**config.mk**
```make
export PLATFORM = ihp-sg13g2
export DESIGN_NAME = adc_sampler
export DESIGN_NICKNAME = d
export VERILOG_FILES = /design/src/rtl/adc_pkg.sv /design/src/rtl/adc_sclk_gen.sv /design/src/rtl/adc_sampler.sv
export SDC_FILE = /design/constraint.sdc
export NUM_CORES = 1
export LEC_CHECK = 0
export BUFFER_PORTS_ARGS = -buffer_cell sg13g2_buf_4
export CAP_MARGIN = 20
export CORE_MARGIN = 35
export CORE_UTILIZATION = 56
export CTS_CLUSTER_SIZE = 4
export DETAILED_ROUTE_END_ITERATION = 8
export PLACE_DENSITY_LB_ADDON = 0.15
export RECOVER_POWER = 100
export SLEW_MARGIN = 20
export SYNTH_ARGS = -nofsm -noshare
export SYNTH_HDL_FRONTEND = slang
export SYNTH_SLANG_ARGS = --single-unit
```
**constraint.sdc**
```tcl
create_clock -name clkin -period 1.1 [get_ports clkin]
set_input_delay 0.165 -clock clkin [delete_from_list [all_inputs] [get_ports clkin]]
set_output_delay 0.165 -clock clkin [all_outputs]
set_load 0.01 [all_outputs]
```
**src/rtl/adc_pkg.sv**
```systemverilog
// Shared types and helpers for the serial ADC sampler.
package adc_pkg;

    localparam int unsigned ADC_BITS = 14;

    typedef enum logic [2:0] {
        ST_IDLE,
        ST_SETTLE,
        ST_SHIFT,
        ST_DONE,
        ST_GAP
    } adc_state_e;

    // Ceiling log2, usable in constant expressions; clog2(1) == 0.
    function automatic int unsigned clog2(input int unsigned v);
        int unsigned r;
        r = 0;
        for (int i = 0; i < 32; i++) begin
            if ((32'd1 << i) < v) r = 32'(i + 1);
        end
        return r;
    endfunction

endpackage

```
**src/rtl/adc_sclk_gen.sv**
```systemverilog
// SPI clock generator (CPOL=0): CLK_DIV clkin cycles per phase while enabled,
// with a strike on the last cycle of each high phase where the master samples miso.
module adc_sclk_gen
    import adc_pkg::*;
#(
    parameter int unsigned CLK_DIV = 1
) (
    input  logic clkin,
    input  logic rst_n,
    input  logic en,
    output logic sclk,
    output logic sample_c
);

    localparam int unsigned CNT_W = (clog2(CLK_DIV) > 0) ? clog2(CLK_DIV) : 1;
    localparam logic [CNT_W-1:0] CNT_LAST = CNT_W'(CLK_DIV - 1);

    logic [CNT_W-1:0] cnt_q;
    logic             phase_end_c;

    assign phase_end_c = en && (cnt_q == CNT_LAST);
    assign sample_c    = phase_end_c && sclk;

    // Disabled generator parks low with a cleared counter, so each frame starts with a full low phase.
    always_ff @(posedge clkin or negedge rst_n) begin
        if (!rst_n) begin
            cnt_q <= '0;
            sclk  <= 1'b0;
        end else if (!en) begin
            cnt_q <= '0;
            sclk  <= 1'b0;
        end else if (phase_end_c) begin
            cnt_q <= '0;
            sclk  <= ~sclk;
        end else begin
            cnt_q <= cnt_q + CNT_W'(1);
        end
    end

endmodule

```
**src/rtl/adc_sampler.sv**
```systemverilog
// Serial ADC read master with analog-mux channel select, single-shot and continuous modes.
// Optional ADC_SCAN_EN: continuous mode steps the channel through 0..CHANNELS-1 after each frame.
module adc_sampler
    import adc_pkg::*;
#(
    parameter int unsigned  DATA_BITS = ADC_BITS,
    parameter int unsigned  CLK_DIV   = 1,
    parameter int unsigned  CS_SETUP  = 1,
    parameter int unsigned  CS_GAP    = 2,
    parameter int unsigned  CHANNELS  = 4,
    localparam int unsigned CH_BITS   = (clog2(CHANNELS) > 1) ? clog2(CHANNELS) : 1
) (
    input  logic                 clkin,
    input  logic                 rst_n,
    input  logic                 go,
    input  logic                 cont,
    input  logic [CH_BITS-1:0]   ch_sel,
    output logic                 busy,
    output logic                 valid,
    output logic [DATA_BITS-1:0] data_o,
    output logic [CH_BITS-1:0]   data_ch,
    output logic [CH_BITS-1:0]   mux_sel,
    output logic                 sclk,
    input  logic                 miso,
    output logic                 cs
);

    localparam int unsigned TMR_MAX = (CS_SETUP > CS_GAP) ? CS_SETUP : CS_GAP;
    localparam int unsigned TMR_W   = clog2(TMR_MAX + 1);
    localparam int unsigned BC_W    = clog2(DATA_BITS + 1);

    localparam logic [TMR_W-1:0] SETUP_LAST = TMR_W'(CS_SETUP - 1);
    localparam logic [TMR_W-1:0] GAP_LAST   = TMR_W'(CS_GAP - 1);
    localparam logic [BC_W-1:0]  BC_INIT    = BC_W'(DATA_BITS);

    adc_state_e           state_q, state_d;
    logic                 cs_d, busy_d, valid_d;
    logic [DATA_BITS-1:0] data_d, sh_q, sh_d, shift_c;
    logic [CH_BITS-1:0]   dch_d, mux_d, rearm_ch_c;
    logic [TMR_W-1:0]     tmr_q, tmr_d;
    logic [BC_W-1:0]      bc_q, bc_d;
    logic                 sample_c;

    adc_sclk_gen #(
        .CLK_DIV (CLK_DIV)
    ) u_sclk_gen (
        .clkin    (clkin),
        .rst_n    (rst_n),
        .en       (state_q == ST_SHIFT),
        .sclk     (sclk),
        .sample_c (sample_c)
    );

    assign shift_c = {sh_q[DATA_BITS-2:0], miso};

    // Channel for a back-to-back continuous frame; mux_sel doubles as the scan pointer.
`ifdef ADC_SCAN_EN
    assign rearm_ch_c = (mux_sel == CH_BITS'(CHANNELS - 1)) ? '0 : mux_sel + CH_BITS'(1);
`else
    assign rearm_ch_c = ch_sel;
`endif

    always_ff @(posedge clkin or negedge rst_n) begin
        if (!rst_n) begin
            state_q <= ST_IDLE;
            cs      <= 1'b1;
            busy    <= 1'b0;
            valid   <= 1'b0;
            data_o  <= '0;
            data_ch <= '0;
            mux_sel <= '0;
            sh_q    <= '0;
            tmr_q   <= '0;
            bc_q    <= '0;
        end else begin
            state_q <= state_d;
            cs      <= cs_d;
            busy    <= busy_d;
            valid   <= valid_d;
            data_o  <= data_d;
            data_ch <= dch_d;
            mux_sel <= mux_d;
            sh_q    <= sh_d;
            tmr_q   <= tmr_d;
            bc_q    <= bc_d;
        end
    end

    // Next state plus next values of every registered output; valid is high only in DONE.
    always_comb begin
        state_d = state_q;
        cs_d    = cs;
        busy_d  = busy;
        valid_d = 1'b0;
        data_d  = data_o;
        dch_d   = data_ch;
        mux_d   = mux_sel;
        sh_d    = sh_q;
        tmr_d   = tmr_q;
        bc_d    = bc_q;
        case (state_q)
            ST_IDLE: begin
                cs_d   = 1'b1;
                busy_d = 1'b0;
                if (go || cont) begin
                    mux_d   = ch_sel;
                    cs_d    = 1'b0;
                    busy_d  = 1'b1;
                    sh_d    = '0;
                    tmr_d   = '0;
                    bc_d    = BC_INIT;
                    state_d = ST_SETTLE;
                end
            end
            ST_SETTLE: begin
                if (tmr_q == SETUP_LAST) begin
                    tmr_d   = '0;
                    state_d = ST_SHIFT;
                end else begin
                    tmr_d = tmr_q + TMR_W'(1);
                end
            end
            ST_SHIFT: begin
                if (sample_c) begin
                    sh_d = shift_c;
                    bc_d = bc_q - BC_W'(1);
                    if (bc_q == BC_W'(1)) begin
                        data_d  = shift_c;
                        dch_d   = mux_sel;
                        valid_d = 1'b1;
                        state_d = ST_DONE;
                    end
                end
            end
            ST_DONE: begin
                cs_d    = 1'b1;
                tmr_d   = '0;
                state_d = ST_GAP;
            end
            ST_GAP: begin
                if (tmr_q == GAP_LAST) begin
                    tmr_d = '0;
                    if (cont) begin
                        mux_d   = rearm_ch_c;
                        cs_d    = 1'b0;
                        sh_d    = '0;
                        bc_d    = BC_INIT;
                        state_d = ST_SETTLE;
                    end else begin
                        busy_d  = 1'b0;
                        state_d = ST_IDLE;
                    end
                end else begin
                    tmr_d = tmr_q + TMR_W'(1);
                end
            end
            default: state_d = ST_IDLE;
        endcase
    end

endmodule

```
# After elaboration in Yosys (flattened, before gate mapping)
# Index checks and enable logic that the tools add are counted.
word_totals:
  output_inout_bits: 22
  input_bits: 7
  ff_bits: 45
classes:
  n_reduce_logical: 16
  n_mux: 40
  bitwise: 2
  eq_ne: 14
  add_sub_neg: 3
op_table:
  columns: ["op", "n"]
  rows:
  - ["$mux 13", 4]
  - ["$pmux 13 s3", 1]
  - ["$mux 4", 4]
  - ["$ne 2x2->1 const B", 8]
  - ["$mux 3", 5]
  - ["$pmux 3 s5", 1]
  - ["$mux 1", 14]
  - ["$mux 2", 6]
  - ["$pmux 4 s3", 1]
  - ["$reduce_and 5->1", 2]
  - ["$reduce_and 3->1", 3]
  - ["$pmux 2 s4", 1]
  - ["$eq 3x2->1 const B", 2]
  - ["$reduce_bool 3->1", 2]
  - ["$eq 4x1->1 const B", 1]
  - ["$pmux 2 s2", 1]
  - ["$reduce_and 4->1", 1]
  - ["$reduce_bool 4->1", 1]
  - ["$sub 4x1->4 const B", 1]
  - ["$eq 3x1->1 const B", 1]
  - ["$eq 3x3->1 const B", 1]
  - ["$logic_not 3->1", 1]
  - ["$pmux 1 s3", 1]
  - ["$add 2x1->2 const B", 1]
  - ["9 further kinds", 11]

# Logic depth before layout (Yosys ltp)
# Gate-level depths: netlist (run 1).
logic_depth:
  depth_word: 5
  mapped_depth: 7
  ltp_nobuf: 4

# Hierarchy
# From an unflattened synthesis (run 1), not the netlist that was laid out.
hier_totals:
  cells_unflattened: 188
  hier_area_um2: 3596.0
modules_own_cells:
  columns: ["module", "cells_each", "n_inst", "seq_area_each_um2", "area_each_um2"]
  rows:
  - ["adc_sampler", 185, 1, 2106.5, 3525.3]
  - ["adc_sclk_gen", 3, 1, 49.0, 70.8]

# Worst setup path after synthesis (run 1)
# No wires, ideal clock.
synth_path:
  kind: "reg-to-reg"
  startpoint: "register state_q[2]"
  endpoint: "register data_ch[1]"
  t_arrival_ns: 0.852
  period_less_slack_ns: 0.970
  setup_time_ns: 0.118
  path_buffers: 3
  path_slack_ns: 0.130
  stages_incl_launch_ff: 8
  cell_sequence: "dfrbpq_1 > buf_8 > nand2b_2 > nor2_2 > nand2_2 > buf_8 > buf_16 > mux2_1"
synth_between:
  elab_chain_cells: 4
synth_lines:
  columns: ["item", "line_no", "text"]
  rows:
  - ["start, declared", "adc_sampler.sv:36", "adc_state_e state_q, state_d;"]
  - ["start signal, assigned", "adc_sampler.sv:76", "state_q <= state_d;"]
  - ["$eq 3x2->1 (*)", "adc_sampler.sv:49, adc_sampler.sv:101", null]
  - ["$logic_and 1x1->1", "adc_sclk_gen.sv:21", "assign phase_end_c = en && (cnt_q == CNT_LAST);"]
  - ["$logic_and 1x1->1", "adc_sclk_gen.sv:22", "assign sample_c = phase_end_c && sclk;"]
  - ["$reduce_and 3->1 (no line) (*)", null, null]
  - ["end signal, assigned", "adc_sampler.sv:81", "data_ch <= dch_d;"]
  - ["end, declared", "adc_sampler.sv:21", "output logic [CH_BITS-1:0] data_ch,"]
# Mark *: on every way between the ends. The rest lies on a longest branch, timed or not.
# A chain may end at the register's enable or synchronous reset.

# Worst setup path in the final report (run 1)
layout_path:
  startpoint: "register bc_q[1]"
  endpoint: "register data_o[6]"
layout_between:
  elab_chain_cells: 2
layout_lines:
  columns: ["item", "line_no", "text"]
  rows:
  - ["start, declared", "adc_sampler.sv:41", "logic [BC_W-1:0] bc_q, bc_d;"]
  - ["start signal, assigned", "adc_sampler.sv:74", "bc_q <= '0;"]
  - ["start signal, assigned", "adc_sampler.sv:85", "bc_q <= bc_d;"]
  - ["$eq 4x1->1", "adc_sampler.sv:127", "if (bc_q == BC_W'(1)) begin"]
  - ["$reduce_and 3->1 (no line)", null, null]
  - ["end signal, assigned", "adc_sampler.sv:80", "data_o <= data_d;"]
  - ["end, declared", "adc_sampler.sv:20", "output logic [DATA_BITS-1:0] data_o,"]
# Every way passes these cells.

==> impl.org, run 1 <==
** Status
- The flow ran to the end, and the final reports show no timing, DRC or antenna violations.

** Final layout
- The finished layout holds 243 standard cells, fillers aside.
- Post-route core utilization :: 67.4%
- The final layout contains 248 nets.
- The number of antenna diodes in the final layout is 0.
- After filler insertion, the fill cell instance count of the layout stands at 305.
- Of the cells placed in the final design, the portion with a size suffix greater than 1 is 11.1%.
- Area overhead of the layout relative to synthesis :: 12.7%

** Placement
- Before CTS, the worst setup slack after placement is -0.0125 ns.
- Summed over all nets, the half-perimeter wirelength after detailed placement is 5200 um.
- IO Port Bufs :: 28
- After detailed placement, the design holds a cell count of 229.
- Routability congestion estimate from global placement :: 0.511

** Floorplan
- The design received a total of 0 well taps at floorplan.
- Effective utilization at floorplan :: 59.9%
- Core box area :: 6060 sq um
- Die Y :: 150 um
- The die covers 22600 sq um.
- The floorplan has 20 rows.
- Number of top-level pins :: 29
- Horiz. Die Dim :: 150 um

** Clock tree
- After clock tree synthesis, the clock-pin slew on the worst setup and hold paths is 0.04 ns.
- Clk buf depth :: 2
- Clock tree synthesis selected as its root buffer the cell sg13g2_buf_4.
- Clock tree synthesis inserted a total of 9 buffers.
- TritonCTS built the clock tree.
- CTS Sinks :: 44
- Clock latency on the worst-skew pair, taken at its later pin, is 0.23 ns.
- CTS built an H-tree with a depth of 3.
- Hold_buf cts :: 0

** Logic synthesis
- Library cells used by synthesis :: 29
- Post-synth net total :: 192
- Counting flops and latches in the post-synthesis netlist gives 44.
- In the synthesized netlist the dominant register cell turns out to be sg13g2_dfrbpq_1.
- Most used standard cell by instance count after synthesis :: sg13g2_dfrbpq_1
- By count the netlist is led by sg13g2_dfrbpq_1, sg13g2_inv_1, sg13g2_o21ai_1.
- Area share of the leading cell type in the synthesized netlist :: 59.4%
- For this run, the number of Yosys warnings is 1.
- In the post-synthesis netlist, the biggest area contributors are sg13g2_dfrbpq_1, sg13g2_mux2_1, sg13g2_o21ai_1.
- After technology mapping, the gate count stands at 185.
- After synthesis the cells add up to 3630 sq um.
- After synthesis, the mean cell area works out to 19.6 sq um.
- Of the synthesized area, sequential elements account for 59.4%.
- Yosys top cell by area :: sg13g2_dfrbpq_1

** Setup path
- Largest delay contributor family on the critical path :: simple AND/OR/NAND/NOR gates
- Crit-path slowest cell :: sg13g2_dfrbpq_1
- The largest single stage delay on the critical path is 0.22 ns.
- Peak fanout along the critical path :: 8
- STA puts the critical path data required time at 1.21 ns.
- Critical path class :: reg -> reg
- Stages on worst setup path :: 5
- Launching element type of the critical path :: flop
- Number of buffers and inverters on the critical path :: 1
- Cells traversed along the worst timing path :: nor2b_1, and3_1, nand2_2, buf_4, mux2_1
- Worst endpoint data arrival time :: 1.14 ns
- Counting cells, the worst reg-to-reg path comes to 5.
- STA classifies the critical path endpoint as a flop.

** Timing
- Based on the critical path, the design can be clocked at up to 0.972 GHz.
- Slack of the critical path :: 0.0711 ns
- The number of max-fanout violations in the final report came to 0.
- The final hold violation count is 0.
- Final max-slew violation count :: 0
- On the final layout, the worst clock skew is 0.00156 ns.
- For the pin with the worst max-slew slack, the measured transition is 0.259 ns.
- Total of endpoints with negative setup slack in the final report :: 0
- In the finished design, the share of the clock period the worst path needs comes to 93.5%.
- Worst slew margin relative to its limit :: 89.7%
- Shortest clock period the worst path allows after layout :: 1.03 ns
- Setup repair after global routing missed its margin :: false
- Final-layout setup total negative slack :: 0 ns
- Worst slack on hold paths :: 0.106 ns

** Routing
- After the first detailed-routing iteration, the DRC count stood at 165.
- Post-detailed-route count of antenna-violating nets :: 0
- Total via count after detailed routing :: 1513
- Average detailed-routed wire length per instance :: 26.7 um
- The first detailed-routing pass ran for 4 iterations.
- Routed Wire Length :: 6490 um
- Using the TritonRoute via totals, the vias-per-cell ratio works out to 6.23.
- In the routed design, unresolved DRC markers number 0.

** Global route
- The first global-routing pass estimated 9990 um of wire.
- Grt total ovfl :: 0
- The number of antenna violations at the first check in global routing came to 0.
- Pin count of the biggest net entering global routing :: 9
- Global routing used 4.00% of the available tracks across all layers.
- Via count of the first global-routing pass :: 1547

** Pwr
- Static leakage power :: 0.143 uW
- Across the VDD grid, the largest voltage drop is 7.23 mV.
- Power spread over the standard cell area amounts to 993 nW/um^2.

** Hold path
- Hold-critical path depth :: 3
- The tightest min-delay check is of the in -> reg type.

** Run
- Maximum Capacitance Violations :: 0
[state kept, by name (all words and copies together), names as in the netlist]
name,count
data_o,14
sh_q,13
bc_q,4
state_q,3
data_ch,2
mux_sel,2
tmr_q,2
busy,1
cs,1
u_sclk_gen.sclk,1
valid,1
[through the flow]
step / power (uW) / instance area, sq um
6_report: 4060 / 4090
5_1_grt: 4250 / 4090
4_1_cts: 4140 / 4250
3_5_place_dp: 3480 / 4100
3_3_place_gp: 3430 / 4100
2_1_floorplan: 3130 / 3630
[power by group]
part           internal [uW]  switching (uW)
registers               2430            87.1
clock network            311             343
logic                    359             523
[tightest hold or removal path, cell delays in order]
cell	delay, ns
sg13g2_buf_4	0.06
sg13g2_nand2_1	0.04
sg13g2_o21ai_1	0.04
[area by class of cell]
| type | instances | area, sq um | area share [%] |
|---|---|---|---|
| flip-flops and latches | 44 | 2160 | 52.8 |
| multi-input cells | 111 | 1210 | 29.6 |
| repair buffers | 53 | 445 | 10.9 |
| clock buffers | 9 | 131 | 3.20 |
| inverters | 22 | 122 | 2.98 |
| clock inverters | 4 | 21.8 | 0.533 |
[per-layer routing]
| metal | global-route usage [%] | vias to the layer above | wire length, um |
|---|---|---|---|
| Metal1 | - | 780 | - |
| Metal2 | 10.4 | 692 | 3470 |
| Metal3 | 6.09 | 41 | 2850 |
| Metal4 | 0 | 0 | 162 |
| Metal5 | 0 | - | 0 |
[layout by cell type (no fill, tap or decap)]
cell type        instances
sg13g2_nand2b_2          1
sg13g2_nor4_1            2
sg13g2_or2_1             2
sg13g2_nand3b_1          2
sg13g2_mux2_1           18
sg13g2_and2_1            1
sg13g2_nand3_1           3
sg13g2_buf_1            41
sg13g2_inv_1            25
sg13g2_a22oi_1           1
sg13g2_nor2_2            1
sg13g2_a21o_1            4
sg13g2_a221oi_1          6
sg13g2_nor2_1            9
sg13g2_nor2b_1           3
sg13g2_dfrbpq_2          2
sg13g2_inv_2             1
sg13g2_buf_4            16
sg13g2_a21oi_1           7
sg13g2_o21ai_1          22
sg13g2_nor3_1            6
sg13g2_nand2_1          15
sg13g2_buf_2             5
sg13g2_and3_1            1
sg13g2_nand2b_1          4
sg13g2_or3_1             1
sg13g2_dfrbpq_1         42
sg13g2_or4_1             1
sg13g2_nand2_2           1
[repair_timing]
item,4_1_cts,5_1_grt
setup buffers,0,1
setup endpoints to repair,0,6
gates resized for setup,0,4
[cell families after synthesis]
group                  share of synthesized area [%]
muxes                                           9.00
AOI/OAI and AO/OA                               11.4
buffers and inverters                           7.05
and+or+nand+nor                                 13.2
DFF                                             59.4
[final timing paths]
| kind | startpoint | end | slack [ns] |
|---|---|---|---|
| max in group asynchronous | rst_n | sh_q[5] | 0.46 |
| min in group asynchronous | rst_n | bc_q[1] | 0.35 |
| worst max-delay path | bc_q[1] | data_o[6] | 0.07 |
| worst min-delay path | miso | sh_q[0] | 0.11 |
| worst min register to register | sh_q[6] | sh_q[7] | 0.30 |
| worst max register to register | bc_q[1] | data_o[6] | 0.07 |
No activity file was read; power rests on OpenSTA's default activity.
==> run 2: changes to the inputs <==
--- a/config.mk
+++ b/config.mk
@@ -11,6 +11,7 @@
 export CORE_UTILIZATION = 56
 export CTS_CLUSTER_SIZE = 4
 export DETAILED_ROUTE_END_ITERATION = 8
+export GPL_TIMING_DRIVEN = 0
 export PLACE_DENSITY_LB_ADDON = 0.15
 export RECOVER_POWER = 100
 export SLEW_MARGIN = 20
==> constraint.sdc (replaced) <==
create_clock -name clkin -period 1.1 [get_ports clkin]
set_input_delay 0.055 -clock clkin [delete_from_list [all_inputs] [get_ports clkin]]
set_output_delay 0.055 -clock clkin [all_outputs]
set_load 0.01 [all_outputs]
==> run 2 against run 1 <==
Compared with the run above:
- register-to-register slack got worse by 0.07 ns
- combinational power rose by 19%
- flip-flop and latch count did not move
- cell area rose by 8.2%
- non-clock buffer count rose by 24
- sequential power rose by 2%
- clock power rose by 0.8%
- via count rose by 9.5%
- total power rose by 5.4%
- sequential share of layout area fell by 3.9 points
- critical path depth did not move
==> impl.org, run 2 (synthesis gave the netlist of run 1 again) <==
** Hold path
- End point of the most critical hold path :: sh_q[0]
- Hold Crit Start :: miso
- Class of the worst hold path :: in -> reg
- The number of cells on the worst hold path is 3 (unchanged).

** Clock tree
- The number of buffers added by the clock tree synthesis step was 9 (unchanged).
- The number of H-tree levels came to 3 (unchanged).
- Clock slew at the register clock pins of the worst setup and hold paths :: 0.05 ns (about the same)
- The insertion delay of the later-clocked pin in the worst-skew pair is 0.23 ns (about the same).
- The maximum buffer depth of the clock tree came to 2 (unchanged).
- TritonCTS built the clock tree.
- In this run the clock root is driven by a sg13g2_buf_4.
- CTS Sinks :: 44 (unchanged)
- The count of hold buffers inserted by post-cts repair is 0 (unchanged).

** Routing
- Iteration-0 DRC count of the detailed router :: 209 (+27%)
- The routed wire length per instance is 26.4 um (-1.2%).
- Number of remaining DRC errors :: 0 (unchanged)
- The ratio of routed vias to standard cells came to 6.20 (-0.39%).
- Post-detailed-route count of antenna-violating nets :: 0 (unchanged)
- Number of iterations in the first detailed-routing pass :: 4 (unchanged)
- The wire length reported by the detailed router is 7040 um (+8.6%).
- The detailed-route via count came to 1656 (+9.5%).

** Setup path
- Endpoint of the most critical register-to-register path :: bc_q[2]
- The largest fanout on the critical path was 5 (-3).
- Crit path required time :: 1.19 ns (-0.02 ns)
- The worst setup path is launched from a flop.
- Length in cells of the worst reg-to-reg path :: 5 (unchanged)
- The register-to-register setup slack came to 0.00006 ns (-0.07 ns).
- The worst setup path is captured at a flop.
- Worst endpoint data arrival time :: 1.19 ns (+0.05 ns)
- The worst register-to-register path begins at state_q[0].
- Critical path class :: reg -> reg

** Global route
- The layer flagged by global routing as most heavily used is Metal2.
- The number of antenna violations at the first check in global routing is 0 (unchanged).
- Total routing usage reported by global routing :: 4.09% (+0.088 points)
- Global-route track usage on Metal4 :: 0% (unchanged)
- The pin count of the biggest net entering global routing was 9 (unchanged).
- Global-route track usage on Metal2 :: 10.2% (-0.14 points)
- Global-route wire length before repair :: 10200 um (+2.5%)
- Via count of the first global-routing pass :: 1622 (+4.8%)
- GR Layer Usage Metal3 :: 6.51% (+0.43 points)
- Grt total ovfl :: 0 (unchanged)

** Final layout
- Most common cell after layout, fill and taps aside :: sg13g2_buf_1
- Ranked by flip-flop count, first place goes to data_o.
- Regs by FF count :: data_o (14), sh_q (13), bc_q (4)
- Compared with the post-synthesis result, the final layout area differs by 21.9%.
- Number of nets at the end of the flow :: 272 (+9.7%)
- The flip-flop count of the largest register, all copies and words added was 14 (unchanged).
- Leading cell types in the layout, fill and taps excluded :: sg13g2_buf_1, sg13g2_dfrbpq_1, sg13g2_inv_1
- Share of post-route cells with drive strength above 1 :: 13.1% (+2.0 points)
- The cell area after layout was 4420 sq um (+8.2%).
- The number of filler instances in the final layout came to 266 (-13%).
- Antenna diode instance count :: 0 (unchanged)

** Placement
- Post-DP Area :: 4140 sq um (+0.97%)
- The final HPWL from detailed placement was 4900 um (-5.6%).
- Routability congestion estimate from global placement :: 0.507 (-0.88%)
- Setup slack at placement :: -0.270 ns (-0.257 ns)
- IO Port Bufs :: 28 (unchanged)

** Timing
- The post-route clock skew is 0.00795 ns (+0.00639 ns).
- Pins over their fanout limit :: 0 (unchanged)
- The fmax was 0.909 GHz (-6.5%).
- Final max-slew violation count :: 0 (unchanged)
- The final hold violation count is 0 (unchanged).
- The total of endpoints with negative setup slack in the final report came to 0 (unchanged).
- The slew of the pin with the lowest slew margin was 0.238 ns (-0.0216 ns).
- The headroom to the max-slew limit came to 90.5% (+0.86 points).
- The share of the cycle needed by the critical path after routing is 100% (+6.5 points).
- Slack of the critical path :: 0.0000555 ns (-0.0710 ns)
- Setup repair after global routing missed its margin :: true
- Shortest clock period the worst path allows after layout :: 1.10 ns (+0.0710 ns)

** Floorplan
- The count of pins on the block boundary is 29 (unchanged).
- Die Y :: 150 um (unchanged)
- Effective utilization at floorplan :: 59.9% (unchanged)
- The area of the core was 6060 sq um (unchanged).
- Floorplan row count :: 20 (unchanged)
- The width of the die was 150 um (unchanged).
- Number of tap cells added at floorplan :: 0 (unchanged)
- The area of the die is 22600 sq um (unchanged).

** Status
- The run finished with clean final reports.

** Pwr
- The worst-case vdd ir drop was 9.17 mV (+27%).
- Static leakage power :: 0.130 uW (-9.3%)
- Power density over the cells :: 967 nW/um^2 (-2.6%)

** Run
- Maximum Capacitance Violations :: 0 (unchanged)
[run 2: cell count changes in the layout (fill, tap and decap cells not counted), sizes merged]
| cell | previous run | this run |
|---|---|---|
| buf | 62 | 85 |
| dlygate4sd2 | 0 | 1 |
[run 2: area by class of cell]
cell class | instances | area, sq um | share of cell area [%]
inverters | 22 | 122 | 2.75
clock inverters | 4 | 21.8 | 0.493
flip-flops and latches | 44 | 2160 | 48.9
plain buffers | 8 | 138 | 3.12
clock buffers | 9 | 131 | 2.96
multi-input cells | 111 | 1220 | 27.6
repair buffers | 69 | 624 | 14.1
[run 2: worst max path at each step]
stage               startpoint    endpoint  slack, ns  cells after the start
detailed placement  state_q[0]   data_o[7]      -0.27                      7
floorplan           state_q[2]  data_ch[1]       0.13                      7
finish              state_q[0]     bc_q[2]    0.00006                      5
global route        state_q[2]     bc_q[2]      -0.02                      6
CTS                 state_q[2]   data_o[7]      0.006                      8
global placement    state_q[0]  data_o[10]      -0.02                      6
[run 2: metal layers]
| layer | up-vias | share of wire [%] | routed length (um) |
|---|---|---|---|
| Metal1 | 831 | - | - |
| Metal2 | 778 | 53 | 3750 |
| Metal3 | 47 | 43 | 3030 |
| Metal4 | 0 | 3.7 | 260 |
| Metal5 | - | 0 | 0 |
[run 2: metrics by stage]
stage	hold slack [ns]	util, %	power (uW)	std cells	TNS, ns
finish	0.0130	72.9	4280	267	0
global route	-0.00465	72.9	4450	267	-0.0378
CTS	0.00502	72.5	4210	249	0
detailed placement	0.244	68.2	3480	227	-3.58
global placement	0.223	66.6	3400	213	-0.0728
floorplan	0.151	-	3130	185	0
[run 2: power by group]
group	total (uW)	internal (uW)	switching [uW]
Clock	660	312	348
Sequential	2560	2440	125
Combinational	1050	489	562
[run 2: repair_timing]
item / in CTS / in global routing
cloned: 0 / 0
endpoints found under the setup margin: 19 / 22
pin swaps: 5 / 8
setup buffers: 9 / 19
resized for setup: 12 / 9
[run 2: critical path, cell delays in order, from the launching register on]
cell and delay (ns):
sg13g2_dfrbpq_1 0.24, sg13g2_nand2b_1 0.15, sg13g2_buf_1 0.13, sg13g2_nand2b_1 0.17
sg13g2_nor4_1 0.16, sg13g2_a221oi_1 0.11
==> run 3: changes to the inputs <==
--- a/config.mk
+++ b/config.mk
@@ -11,7 +11,6 @@
 export CORE_UTILIZATION = 56
 export CTS_CLUSTER_SIZE = 4
 export DETAILED_ROUTE_END_ITERATION = 8
-export GPL_TIMING_DRIVEN = 0
 export PLACE_DENSITY_LB_ADDON = 0.15
 export RECOVER_POWER = 100
 export SLEW_MARGIN = 20
==> run 3 against run 2 <==
Compared with the run above:
- combinational power shrank 17%
- non-clock buffer count shrank 23
- maximum frequency grew 5.4%
- worst setup slack gained 0.056 ns
- register-to-register slack gained 0.06 ns
- clock skew shrank 0.0051 ns
- count of clock-buffer cells in the layout is the same
- utilization shrank 5.6 points
- total power shrank 5.6%
==> impl.org, run 3 (synthesis gave the netlist of run 1 again) <==
** Final layout
- The final layout net count was 249 (-8.5%).
- Compared with the post-synthesis result, the final layout area differs by 12.6%.
- The count of non-filler cells in the finished layout came to 244 (-8.6%).
- The largest registers in the layout are data_o (14), sh_q (13), bc_q (4).
- The layout cell share with drive strength beyond 1 came to 8.20% (-4.9 points).
- More flip-flops sit in one register than any other, and that register is data_o.
- The diode insertion count for antenna repair is 0 (unchanged).
- The library cell used most frequently in the layout, excluding fill and tap cells, is sg13g2_buf_1.
- Leading cell types in the layout, fill and taps excluded :: sg13g2_buf_1, sg13g2_dfrbpq_1, sg13g2_inv_1
- Number of flip-flops in the largest register :: 14 (unchanged)
- The number of filler instances in the final layout is 303 (+14%).

** Global route
- The wire length of the first global-routing pass came to 9770 um (-4.5%).
- The pin count of the biggest net entering global routing came to 9 (unchanged).
- Grt total ovfl :: 0 (unchanged)
- Via count of the first global-routing pass :: 1564 (-3.6%)
- Total routing usage reported by global routing :: 3.91% (-0.17 points)
- The number of antenna violations at the first check in global routing was 0 (unchanged).

** Clock tree
- Clk buf depth :: 2 (unchanged)
- The number of sinks on the clock net was 44 (unchanged).
- Clock slew at the register clock pins of the worst setup and hold paths :: 0.04 ns (about the same)
- The insertion delay of the later-clocked pin in the worst-skew pair is 0.23 ns (about the same).
- Number of clock buffers inserted by TritonCTS :: 9 (unchanged)
- CTS tree :: built
- Total of cells resized after clock tree synthesis :: 0 (-12)
- The root buffer cell chosen for the clock tree is sg13g2_buf_4.
- The number of H-tree levels came to 3 (unchanged).

** Floorplan
- Number of top-level pins :: 29 (unchanged)
- Horiz. Die Dim :: 150 um (unchanged)
- Die footprint :: 22600 sq um (unchanged)
- Number of tap cells added at floorplan :: 0 (unchanged)
- The area of the core was 6060 sq um (unchanged).
- The number of rows in the core area was 20 (unchanged).
- The initial core utilization was 59.9% (unchanged).
- The die span in y came to 150 um (unchanged).

** Timing
- Worst slack on hold paths :: 0.0186 ns (+0.00558 ns)
- The count of pins over their slew limit was 0 (unchanged).
- The final hold violation count came to 0 (unchanged).
- The post-route clock skew is 0.00289 ns (-0.00506 ns).
- The total of endpoints with negative setup slack in the final report came to 0 (unchanged).
- Setup repair after global routing left no endpoint under its margin.
- The share of the cycle needed by the critical path after routing is 94.9% (-5.1 points).
- Pins over their fanout limit :: 0 (unchanged)
- Shortest clock period the worst path allows after layout :: 1.04 ns (-0.0564 ns)
- Worst slew margin relative to its limit :: 89.9% (-0.66 points)
- Final-layout setup total negative slack :: 0 ns (unchanged)
- The fmax is 0.958 GHz (+5.4%).
- Slew at the pin closest to its max-slew limit :: 0.254 ns (+0.0165 ns)

** Pwr
- The internal power of the cells came to 3090 uW (-4.6%).
- Static leakage power :: 0.144 uW (+10%)
- Power density over the cells :: 989 nW/um^2 (+2.2%)
- Net load switching power :: 946 uW (-8.7%)
- Switching part of the total :: 23.4% (-0.79 points)
- The worst-case vdd ir drop is 8.92 mV (-2.8%).
- The part of the total power dissipated in combinational logic is 21.5% (-3.1 points).
- Share of total power in the clock network :: 16.1% (+0.7 points)
- The sequential cell fraction of total power is 62.4% (+2.4 points).

** Hold path
- Hold-critical path depth :: 2 (-1)
- The worst hold path belongs to the class in -> reg.

** Routing
- The initial DRC count came to 93 (-56%).
- Number of vias per cell after detailed routing :: 6.01 (-3.1%)
- Routed Wire Length :: 6270 um (-11%)
- The first-pass detailed-route iteration total was 6 (+2).
- Metal3 WL :: 2860 um (-5.9%)
- Total via count after detailed routing :: 1466 (-11%)
- Top layer reached by signal wires :: Metal4
- Number of remaining DRC errors :: 0 (unchanged)
- Average detailed-routed wire length per instance :: 25.7 um (-2.5%)
- Post-detailed-route count of antenna-violating nets :: 0 (unchanged)
- Detailed-routed wire length on Metal4 :: 129 um (-50%)
- The routed length on Metal2 is 3290 um (-12%).

** Setup path
- Critical path class :: reg -> reg
- Peak fanout along the critical path :: 8 (+3)
- STA classifies the critical path endpoint as a flop.
- Launching element type of the critical path :: flop
- Length in cells of the worst reg-to-reg path :: 6 (+1)
- The data required time of the critical path was 1.19 ns (about the same).
- The register-to-register setup slack is 0.06 ns (+0.06 ns).
- The critical path data arrival time is 1.14 ns (-0.05 ns).

** Placement
- The count of placed standard cells including taps came to 229 (+0.88%).
- The port buffer count is 28 (unchanged).
- The final HPWL from detailed placement came to 5040 um (+2.7%).
- Routability congestion estimate from global placement :: 0.510 (+0.65%)

** Status
- Run status :: finished clean

** Run
- Maximum Capacitance Violations :: 0 (unchanged)
==> run 3: worst paths after layout <==
check | start | endpoint
worst max-delay path | state_q[1] | sh_q[2]
max in group asynchronous | rst_n | data_o[0]
worst max register to register | state_q[1] | sh_q[2]
worst min register to register | sh_q[10] | sh_q[11]
min in group asynchronous | rst_n | data_o[9]
worst min-delay path | ch_sel[1] | mux_sel[1]
==> run 3: cell type report <==
cell class                 count  area (sq um)  share of cell area (%)
sequential                    44          2160                    52.8
multi-input combinational    111          1210                    29.7
timing repair buffer          54           443                    10.8
clock buffer                   9           131                    3.20
inverter                      22           120                    2.93
clock inverter                 4          21.8                   0.533
==> run 3: through the flow <==
| step | utilization, % | cell area, sq um | setup WS [ns] | power (uW) |
|---|---|---|---|---|
| 6_report | 67.4 | 4080 | 0.0565 | 4040 |
| 5_1_grt | 67.4 | 4080 | 0.00722 | 4230 |
| 4_1_cts | 70.3 | 4260 | 0.0638 | 4140 |
| 3_5_place_dp | 67.5 | 4090 | 0.0602 | 3490 |
| 3_3_place_gp | 67.5 | 4090 | 0.120 | 3450 |
| 2_1_floorplan | - | 3630 | 0.130 | 3130 |
==> run 3: power by group through the flow <==
stage	sequential [uW]	clock (uW)	combinational, uW
5_1_grt	2530	724	969
3_5_place_dp	2550	0	938
2_1_floorplan	2560	0	570
6_report	2520	652	867
3_3_place_gp	2540	0	905
4_1_cts	2520	671	948
==> run 3: repair_timing <==
action,in CTS,in global routing
hold buffers,1,0
setup endpoints to repair,0,10
setup buffers,0,1
endpoints found under the hold margin,1,0
==> run 3: critical path, cell delays in order (launching register included) <==
cell	delay, ns
sg13g2_dfrbpq_1	0.26
sg13g2_nand2b_1	0.11
sg13g2_nor2_1	0.12
sg13g2_buf_2	0.14
sg13g2_buf_1	0.13
sg13g2_nand2_1	0.09
sg13g2_o21ai_1	0.05
==> run 3: per-layer routing <==
metal | global-route usage, % | vias to the layer above
Metal1 | - | 782
Metal2 | 9.30 | 646
Metal3 | 6.62 | 38
Metal4 | 0 | 0
Metal5 | 0 | -
